**src/rtl/apb_fifo_periph.sv**
```systemverilog
// APB slave exposing a 32-bit FIFO as CTRL/STATUS/DATA registers, one wait state per transfer.
// Optional feature macro APB_FIFO_IRQ_EN: adds the irq output and stores CTRL.THRESH.
module apb_fifo_periph #(
    parameter int unsigned DEPTH = 8
) (
    input  logic        PCLK,
    input  logic        PRESET,
    input  logic        PSEL,
    input  logic        PENABLE,
    input  logic        PWRITE,
    input  logic [31:0] PADDR,
    input  logic [31:0] PWDATA,
    output logic [31:0] PRDATA,
`ifdef APB_FIFO_IRQ_EN
    output logic        irq,
`endif
    output logic        PREADY
);

    localparam int unsigned CNT_W = $clog2(DEPTH) + 1;
    localparam int unsigned PTR_W = $clog2(DEPTH);

    localparam logic [1:0] A_CTRL   = 2'd0;
    localparam logic [1:0] A_STATUS = 2'd1;
    localparam logic [1:0] A_DATA   = 2'd2;

    typedef enum logic [1:0] {S_IDLE, S_WAIT, S_DONE} state_t;

    state_t             state;
    state_t             state_nxt;
    logic [31:0]        mem [DEPTH];
    logic [PTR_W-1:0]   rd_ptr;
    logic [PTR_W-1:0]   wr_ptr;
    logic [CNT_W-1:0]   count;
    logic               ovf;
    logic               udf;
    logic               empty;
    logic               full;
    logic               irq_bit;
    logic [3:0]         thresh;
    logic [31:0]        status;

    logic               push;
    logic               pop;
    logic               ctrl_wr;
    logic               rd_load;
    logic               pready_nxt;
    logic [31:0]        rdata_nxt;

    logic               unused;
    assign unused = ^{PADDR[31:4], PADDR[1:0]};

    assign empty  = (count == '0);
    assign full   = (count == CNT_W'(DEPTH));
    assign status = {16'h0, 8'(count), 3'b000, irq_bit, udf, ovf, full, empty};

    // State register
    always_ff @(posedge PCLK or posedge PRESET) begin
        if (PRESET) state <= S_IDLE;
        else        state <= state_nxt;
    end

    // Next state: a transfer is picked up at its setup phase and aborted if PSEL drops before DONE
    always_comb begin
        state_nxt = state;
        case (state)
            S_IDLE:  if (PSEL) state_nxt = S_WAIT;
            S_WAIT: begin
                if (!PSEL)        state_nxt = S_IDLE;
                else if (PENABLE) state_nxt = S_DONE;
            end
            S_DONE:  state_nxt = S_IDLE;
            default: state_nxt = S_IDLE;
        endcase
    end

    // Register actions fire only on the WAIT->DONE edge, so a held PENABLE never repeats them
    always_comb begin
        push       = 1'b0;
        pop        = 1'b0;
        ctrl_wr    = 1'b0;
        rd_load    = 1'b0;
        rdata_nxt  = '0;
        pready_nxt = (state_nxt == S_DONE);
        if (state == S_WAIT && state_nxt == S_DONE) begin
            if (PWRITE) begin
                push    = (PADDR[3:2] == A_DATA);
                ctrl_wr = (PADDR[3:2] == A_CTRL);
            end else begin
                rd_load = 1'b1;
                case (PADDR[3:2])
                    A_CTRL:   rdata_nxt = {20'h0, thresh, 8'h0};
                    A_STATUS: rdata_nxt = status;
                    A_DATA: begin
                        pop       = 1'b1;
                        rdata_nxt = empty ? 32'h0 : mem[rd_ptr];
                    end
                    default:  rdata_nxt = '0;
                endcase
            end
        end
    end

    always_ff @(posedge PCLK or posedge PRESET) begin
        if (PRESET) begin
            PREADY <= 1'b0;
            PRDATA <= '0;
            rd_ptr <= '0;
            wr_ptr <= '0;
            count  <= '0;
            ovf    <= 1'b0;
            udf    <= 1'b0;
        end else begin
            PREADY <= pready_nxt;
            if (rd_load) PRDATA <= rdata_nxt;
            if (push) begin
                if (full) begin
                    ovf <= 1'b1;
                end else begin
                    wr_ptr <= wr_ptr + PTR_W'(1);
                    count  <= count + CNT_W'(1);
                end
            end
            if (pop) begin
                if (empty) begin
                    udf <= 1'b1;
                end else begin
                    rd_ptr <= rd_ptr + PTR_W'(1);
                    count  <= count - CNT_W'(1);
                end
            end
            if (ctrl_wr) begin
                if (PWDATA[0]) begin
                    rd_ptr <= '0;
                    wr_ptr <= '0;
                    count  <= '0;
                end
                if (PWDATA[1]) begin
                    ovf <= 1'b0;
                    udf <= 1'b0;
                end
            end
        end
    end

    // Storage has no reset; contents are meaningless once the pointers are cleared
    always_ff @(posedge PCLK) begin
        if (push && !full) mem[wr_ptr] <= PWDATA;
    end

`ifdef APB_FIFO_IRQ_EN
    always_ff @(posedge PCLK or posedge PRESET) begin
        if (PRESET) begin
            thresh <= 4'h0;
            irq    <= 1'b0;
        end else begin
            if (ctrl_wr) thresh <= PWDATA[11:8];
            irq <= (thresh != 4'h0) && (32'(count) >= 32'(thresh));
        end
    end
    assign irq_bit = irq;
`else
    assign thresh  = 4'h0;
    assign irq_bit = 1'b0;
`endif

endmodule

```
**config.mk**
```make
export PLATFORM = asap7
export DESIGN_NAME = apb_fifo_periph
export DESIGN_NICKNAME = d
export VERILOG_FILES = /design/src/rtl/apb_fifo_periph.sv
export SDC_FILE = /design/constraint.sdc
export NUM_CORES = 1
export LEC_CHECK = 0
export ABC_AREA = 1
export BUFFER_PORTS_ARGS = -buffer_cell BUFx2_ASAP7_75t_R
export CAP_MARGIN = 25
export CELL_PAD_IN_SITES_DETAIL_PLACEMENT = 2
export CELL_PAD_IN_SITES_GLOBAL_PLACEMENT = 2
export CORE_ASPECT_RATIO = 1.2
export CORE_MARGIN = 2.5
export CORE_UTILIZATION = 25
export CORNER = WC
export DETAILED_ROUTE_END_ITERATION = 6
export PLACE_DENSITY_LB_ADDON = 0.1
export SYNTH_ARGS = -nofsm -noshare
export SYNTH_HDL_FRONTEND = slang
export SYNTH_SLANG_ARGS = --single-unit
```
**constraint.sdc**
```tcl
# times in ps, capacitances in fF
create_clock -name PCLK -period 660 [get_ports PCLK]
set_clock_uncertainty 5 [all_clocks]
set_input_delay 66 -clock PCLK [delete_from_list [all_inputs] [get_ports PCLK]]
set_output_delay 66 -clock PCLK [all_outputs]
set_load 5 [all_outputs]
```
==> impl_metrics.tcl, run 1 <==
set metrics [dict create \
    drt-initial-drc-count 158 \
    crit_type "flop to flop" \
    clock_sinks 302 \
    synth-async-reset-ratio_pct 15.2 \
    setup_viol 0 \
    tns_ps 0 \
    post-dp-hpwl_um 4750 \
    vias 18100 \
    synth_compound_area_share_pct 23.4 \
    min_period_over_period_pct 86.8 \
    synthTopCellsByArea "DFFHQNx1 28%, NAND3x1 15%, OAI21x1 15%" \
    ant_nets 0 \
    die_w_um 35.0 \
    max_freq_mhz 1750 \
    postCtsSetupBuffers 0 \
    cts_resized 0 \
    grt_pass1_wl_um 11500 \
    slew_headroom_pct 18.9 \
    irDropWorstVdd_uv 2250 \
    start_util_pct 25.3 \
    cp_top_family "simple AND/OR/NAND/NOR gates" \
    crit_path_end_kind "flop" \
    path_buf_inv 3 \
    synth_cell_type_count 27 \
    drive_gt1_share_pct 17.3 \
    hold_class "primary input to asynchronous set/reset pin" \
    r2r_start "count[0]" \
    cts_hold_buf 37 \
    path_max_fanout 24 \
    wire_per_inst_um 3.17 \
    worstMarginPinSlew_ps 259 \
    cts_tree "done" \
    grt_usage_pct 6.60 \
    reg2reg_depth 8 \
    clock_path_buffers 3 \
    placed_cells 2433 \
    ys_warn_count 1 \
    drc 0 \
    rows 132 \
    wl_um 7950 \
    syn2layout_area_growth_pct 7.02 \
    grt_pass1_vias 17800 \
    drt_pass1_iterations 4 \
    synth-simple-area-share_pct 30.6 \
    status "finished, final reports clean" \
    cts_root_buffer "BUFx8" \
    wl_m3_um 4030 \
    maxCapViolations 0 \
    ys_seq_area_share_pct 34.1 \
    htreeDepth 1 \
    p_comb_share_pct 34.6 \
    worstPathArrival_ps 673 \
    crit_chain "NAND2x1 -> NOR3x1 -> BUFx2 -> NOR3x1 -> BUFx2 -> BUFx5 -> NAND3x1 -> NAND2x1" \
    final_cells 2510 \
    cts_buffers 22 \
    worstSkewPairLatency_ps 135 \
    nets 2232 \
    finalPower_mw 1.33 \
    antenna_cells 0 \
    die_h_um 41.0 \
    clkPwrFrac_pct 29.9 \
    final_max_slew_viol_count 0 \
    place_area_sq_um 277 \
    gp_congestion 0.525 \
    wl_m4_um 246 \
    synth_top_cell_by_area "DFFHQNx1" \
    r2r_end "mem[5][14]" \
    seqPwrFrac_pct 35.5 \
    gr-total-overflow 0 \
    grt_max_degree 66 \
    die_area_sq_um 1440 \
    slowest_delay_ps 120 \
    rrSetupSlack_ps 87 \
    netlist_area_sq_um 270 \
    synth.most_common_cell "OAI21x1" \
    synth_fa_ha_area_share_pct 0 \
    synthTopCellsByCount "346 x OAI21x1, 333 x NAND2x1, 319 x INVx1" \
    synth-xor-area-share_pct 0.119 \
    top_layer "M5" \
    required_ps 760 \
    synth_area_per_cell_sq_um 0.128 \
    yosys.area.top_type_share_pct 27.6 \
    power.net_switching_uw 492 \
    wl_m2_um 3530 \
    rsz0062_at_grt "false" \
    hold_viol 0 \
    final.min_clock_period_ps 573 \
    core_sq_um 1070 \
    p_int_uw 837 \
    synth_comb_area_leader "simple AND/OR/NAND/NOR gates" \
    design_area_sq_um 289 \
    avgViaCountPerCell 7.19 \
    path_clk_slew_ps 23 \
    ys.flop_type "DFFHQNx1" \
    worst_setup_path_start_kind "flop" \
    ys_ff_latch 302 \
    io_pins 102 \
    swShare_pct 36.9 \
    netlist_instances 2112 \
    powerDensity_nw_per_um2 4600 \
    cp_slowest_cell "DFFASRHQNx1" \
    cellLeakagePower_nw 3150 \
    io_buffers 71 \
]
kinds of logic after synthesis:
logic type	Yosys count
xor gates and xnor gates	2
DFF	302
AOI/OAI and AO/OA	580
other	1
and+or+nand+nor	709
buffers and inverters	518
metal layers:
layer	up-vias	GRT usage [%]
M6	0	0
M2	10800	15.5
M4	82	0.925
M3	365	14.3
M5	0	0.911
M7	-	0
M1	6779	-
power groups by stage:
stage / logic (mW) / registers, mW / clock network [mW]
after floorplan: 0.388 / 0.481 / 0
after global placement: 0.467 / 0.486 / 0
after detailed placement: 0.469 / 0.486 / 0
after CTS: 0.473 / 0.473 / 0.410
after global routing: 0.492 / 0.474 / 0.423
final: 0.462 / 0.472 / 0.398
flip-flops by register name, summed over array words and instances, names as in the netlist:
register and count:
wr_ptr 3, PREADY 1, mem 256, rd_ptr 3
ovf 1, udf 1, count 4, state 1
PRDATA 32
layout make-up:
class                           count  area (sq um)
Tie cell                           46          2.01
Tap cell                          331          9.65
Clock inverter                      5         0.394
Timing Repair Buffer              180          15.5
Multi-Input combinational cell   1291           146
Clock buffer                       35          9.03
Sequential cell                   302          92.1
Fill cell                        5516           779
Inverter                          320          14.3
worst register-to-register path: stages (launching register included):
cell and delay, ps:
DFFASRHQNx1 120, NAND2x1 58, NOR3x1 62, BUFx2 62, NOR3x1 31, BUFx2 52
BUFx5 84, NAND3x1 47, NAND2x1 24
worst max path at each step:
stage / start / slack [ps] / cells past startpoint / end
after floorplan: count[0] / 205 / 8 / mem[3][30]
after global placement: count[0] / 87 / 8 / mem[5][14]
after detailed placement: count[0] / 87 / 8 / mem[5][14]
after CTS: count[0] / 78 / 8 / mem[5][14]
after global routing: count[0] / 53 / 8 / mem[5][14]
final: count[0] / 87 / 8 / mem[5][14]
layout by cell type (no fill, tap or decap), drive strengths merged:
cell type    n
XOR2         2
NOR2        41
INV        325
OR2          1
DFFASRHQN   46
AND2         5
NAND2      358
AOI22        8
OA21       112
DFFHQN     256
NOR3         5
OAI21      346
AO21       102
TIEHI       46
OR3          5
AND3        37
BUF        215
NAND3      257
AOI21       12
per-stage QoR:
step	util (%)	worst slack [ps]	hold slack, ps
after detailed placement	26.0	87.1	86.3
after global placement	26.0	87.4	85.1
final	27.1	87.2	3.05
after floorplan	-	205	78.1
after global routing	27.1	53.1	2.47
after CTS	27.1	78.2	3.37
Power figures use the tool's default switching activity.
==> run 2, diff against run 1 <==
BUFFER_PORTS_ARGS = not set   (was -buffer_cell BUFx2_ASAP7_75t_R)
DONT_BUFFER_PORTS = 1   (was not set)
==> impl_metrics.tcl, run 2 (synthesized netlist as in run 1, its figures left out) <==
set metrics [dict create \
    gp_congestion 0.531 \
    min_period_over_period_pct 89.1 \
    maxCapViolations 0 \
    clkPwrFrac_pct 27.8 \
    crit_path_end_kind "flop" \
    powerDensity_nw_per_um2 4460 \
    grt_pass1_vias 17800 \
    tns_ps 0 \
    fin_util_pct 26.9 \
    io_buffers 0 \
    post-dp-hpwl_um 4810 \
    r2r_end "mem[6][22]" \
    core_sq_um 1070 \
    final_common_cell "OAI21x1" \
    place_ws_ps 88.8 \
    worstSkewPairLatency_ps 135 \
    status "finished, final reports clean" \
    drive_gt1_share_pct 17.3 \
    cp_slowest_cell "DFFASRHQNx1" \
    setup_ws_ps 72.2 \
    worst_setup_path_start_kind "flop" \
    antenna_cells 0 \
    cts_hold_buf 109 \
    p_comb_share_pct 35.4 \
    swShare_pct 37.9 \
    start_util_pct 25.3 \
    hold_viol 0 \
    setup_viol 0 \
    top_register "mem" \
    startpoint "PREADY" \
    use_m4_pct 1.17 \
    io_pins 102 \
    clock_sinks 302 \
    m2_usage_pct 15.0 \
    p_int_uw 793 \
    cts_root_buffer "BUFx8" \
    slowest_delay_ps 106 \
    final.min_clock_period_ps 588 \
    top_usage_layer "M2" \
    nets 2232 \
    crit_chain "NAND2x2 -> BUFx2 -> NOR2x2 -> NAND2x2 -> NOR2x2 -> NAND2x2 -> BUFx6f -> OAI21x1 -> NAND2x1" \
    avgViaCountPerCell 7.15 \
    rsz0062_at_grt "false" \
    syn2layout_area_growth_pct 6.46 \
    drc 0 \
    drt_pass1_iterations 4 \
    power.net_switching_uw 487 \
    seqPwrFrac_pct 36.8 \
    grt_pass1_wl_um 11600 \
    most-common-layout-cells "346 x OAI21x1, 333 x NAND2x1, 310 x INVx1" \
    required_ps 759 \
    rows 132 \
    placed_cells 2362 \
    worstMarginPinSlew_ps 244 \
    crit_type "flop to flop" \
    postCtsSetupBuffers 0 \
    final_max_slew_viol_count 0 \
    cellLeakagePower_nw 3100 \
    gr-total-overflow 0 \
    cpMostUsedCell "NAND2x2" \
    grt_max_degree 66 \
    die_w_um 35.0 \
    drt-initial-drc-count 157 \
    max_freq_mhz 1700 \
    die_h_um 41.0 \
    slew_headroom_pct 23.9 \
    die_area_sq_um 1440 \
    gr-usage-m3_pct 14.6 \
    irDropWorstVdd_uv 2120 \
    wl_um 7980 \
    clock_path_buffers 3 \
    path_max_fanout 45 \
    final_cells 2509 \
    reg2reg_depth 9 \
    grt_usage_pct 6.62 \
    path_clk_slew_ps 23 \
    reg_top3 "mem x256, PRDATA x32, count x4" \
    cts_tree "done" \
    rrSetupSlack_ps 72 \
    ant_nets 0 \
    largest_reg_flops 256 \
    wire_per_inst_um 3.18 \
    r2r_start "PREADY" \
    hold_class "primary input to asynchronous set/reset pin" \
    htreeDepth 1 \
    cts_buffers 21 \
    endpoint "mem[6][22]" \
    worstPathArrival_ps 687 \
    vias 17900 \
]
## run 2: changes by cell type in the layout (fill, tap and decap cells not counted)
cell     previous run  this run
BUFx4f              5         0
BUFx10              2         3
BUFx2             131       141
BUFx16f            20        18
BUFx24              2         0
BUFx5              16        12
INVx2               1         2
INVx8               0         1
INVx5               1         0
## run 2: how the worst min path moves through the flow
stage / end / slack [ps] / depth (start not counted)
finish: udf / 8 / 4
global route: udf / 5 / 4
CTS: PREADY / 1 / 4
detailed placement: mem[3][20] / 77 / 2
global placement: mem[3][20] / 76 / 2
floorplan: state[0] / 78 / 2
## run 2: routing by layer
metal | wire, um | vias to the layer above
M4 | 306 | 74
M7 | 0 | -
M2 | 3430 | 10700
M1 | - | 6778
M5 | 135 | 0
M3 | 4110 | 345
M6 | 0 | 0
## run 2: per-stage QoR
step	total power, mW	cell area (sq um)	hold slack, ps
after floorplan	0.869	272	78.1
after detailed placement	0.934	272	77.4
after CTS	1.31	288	1.06
final	1.28	288	8.01
after global placement	0.932	272	76.1
after global routing	1.34	288	5.47
## run 2: worst max-delay path, delay by kind of cell (launching register included)
kind,cells,cell delay [ps]
simple gates,6,249
buf+inv,2,125
flops,1,106
compound gates,1,36
## run 2: cell type report
type | instances | area [sq um]
clock buffer | 32 | 7.49
clock inverter | 6 | 0.496
fill | 5474 | 780
inverter | 320 | 14.3
multi-input combinational | 1291 | 146
sequential | 302 | 92.1
tap | 331 | 9.65
tie | 46 | 2.01
timing repair buffer | 181 | 15.4
## run 2: power groups by stage
stage / clock [mW] / sequential (mW) / combinational, mW
2_1_floorplan: 0 / 0.481 / 0.388
3_3_place_gp: 0 / 0.486 / 0.446
3_5_place_dp: 0 / 0.486 / 0.448
4_1_cts: 0.369 / 0.473 / 0.467
5_1_grt: 0.381 / 0.474 / 0.486
6_report: 0.357 / 0.472 / 0.454
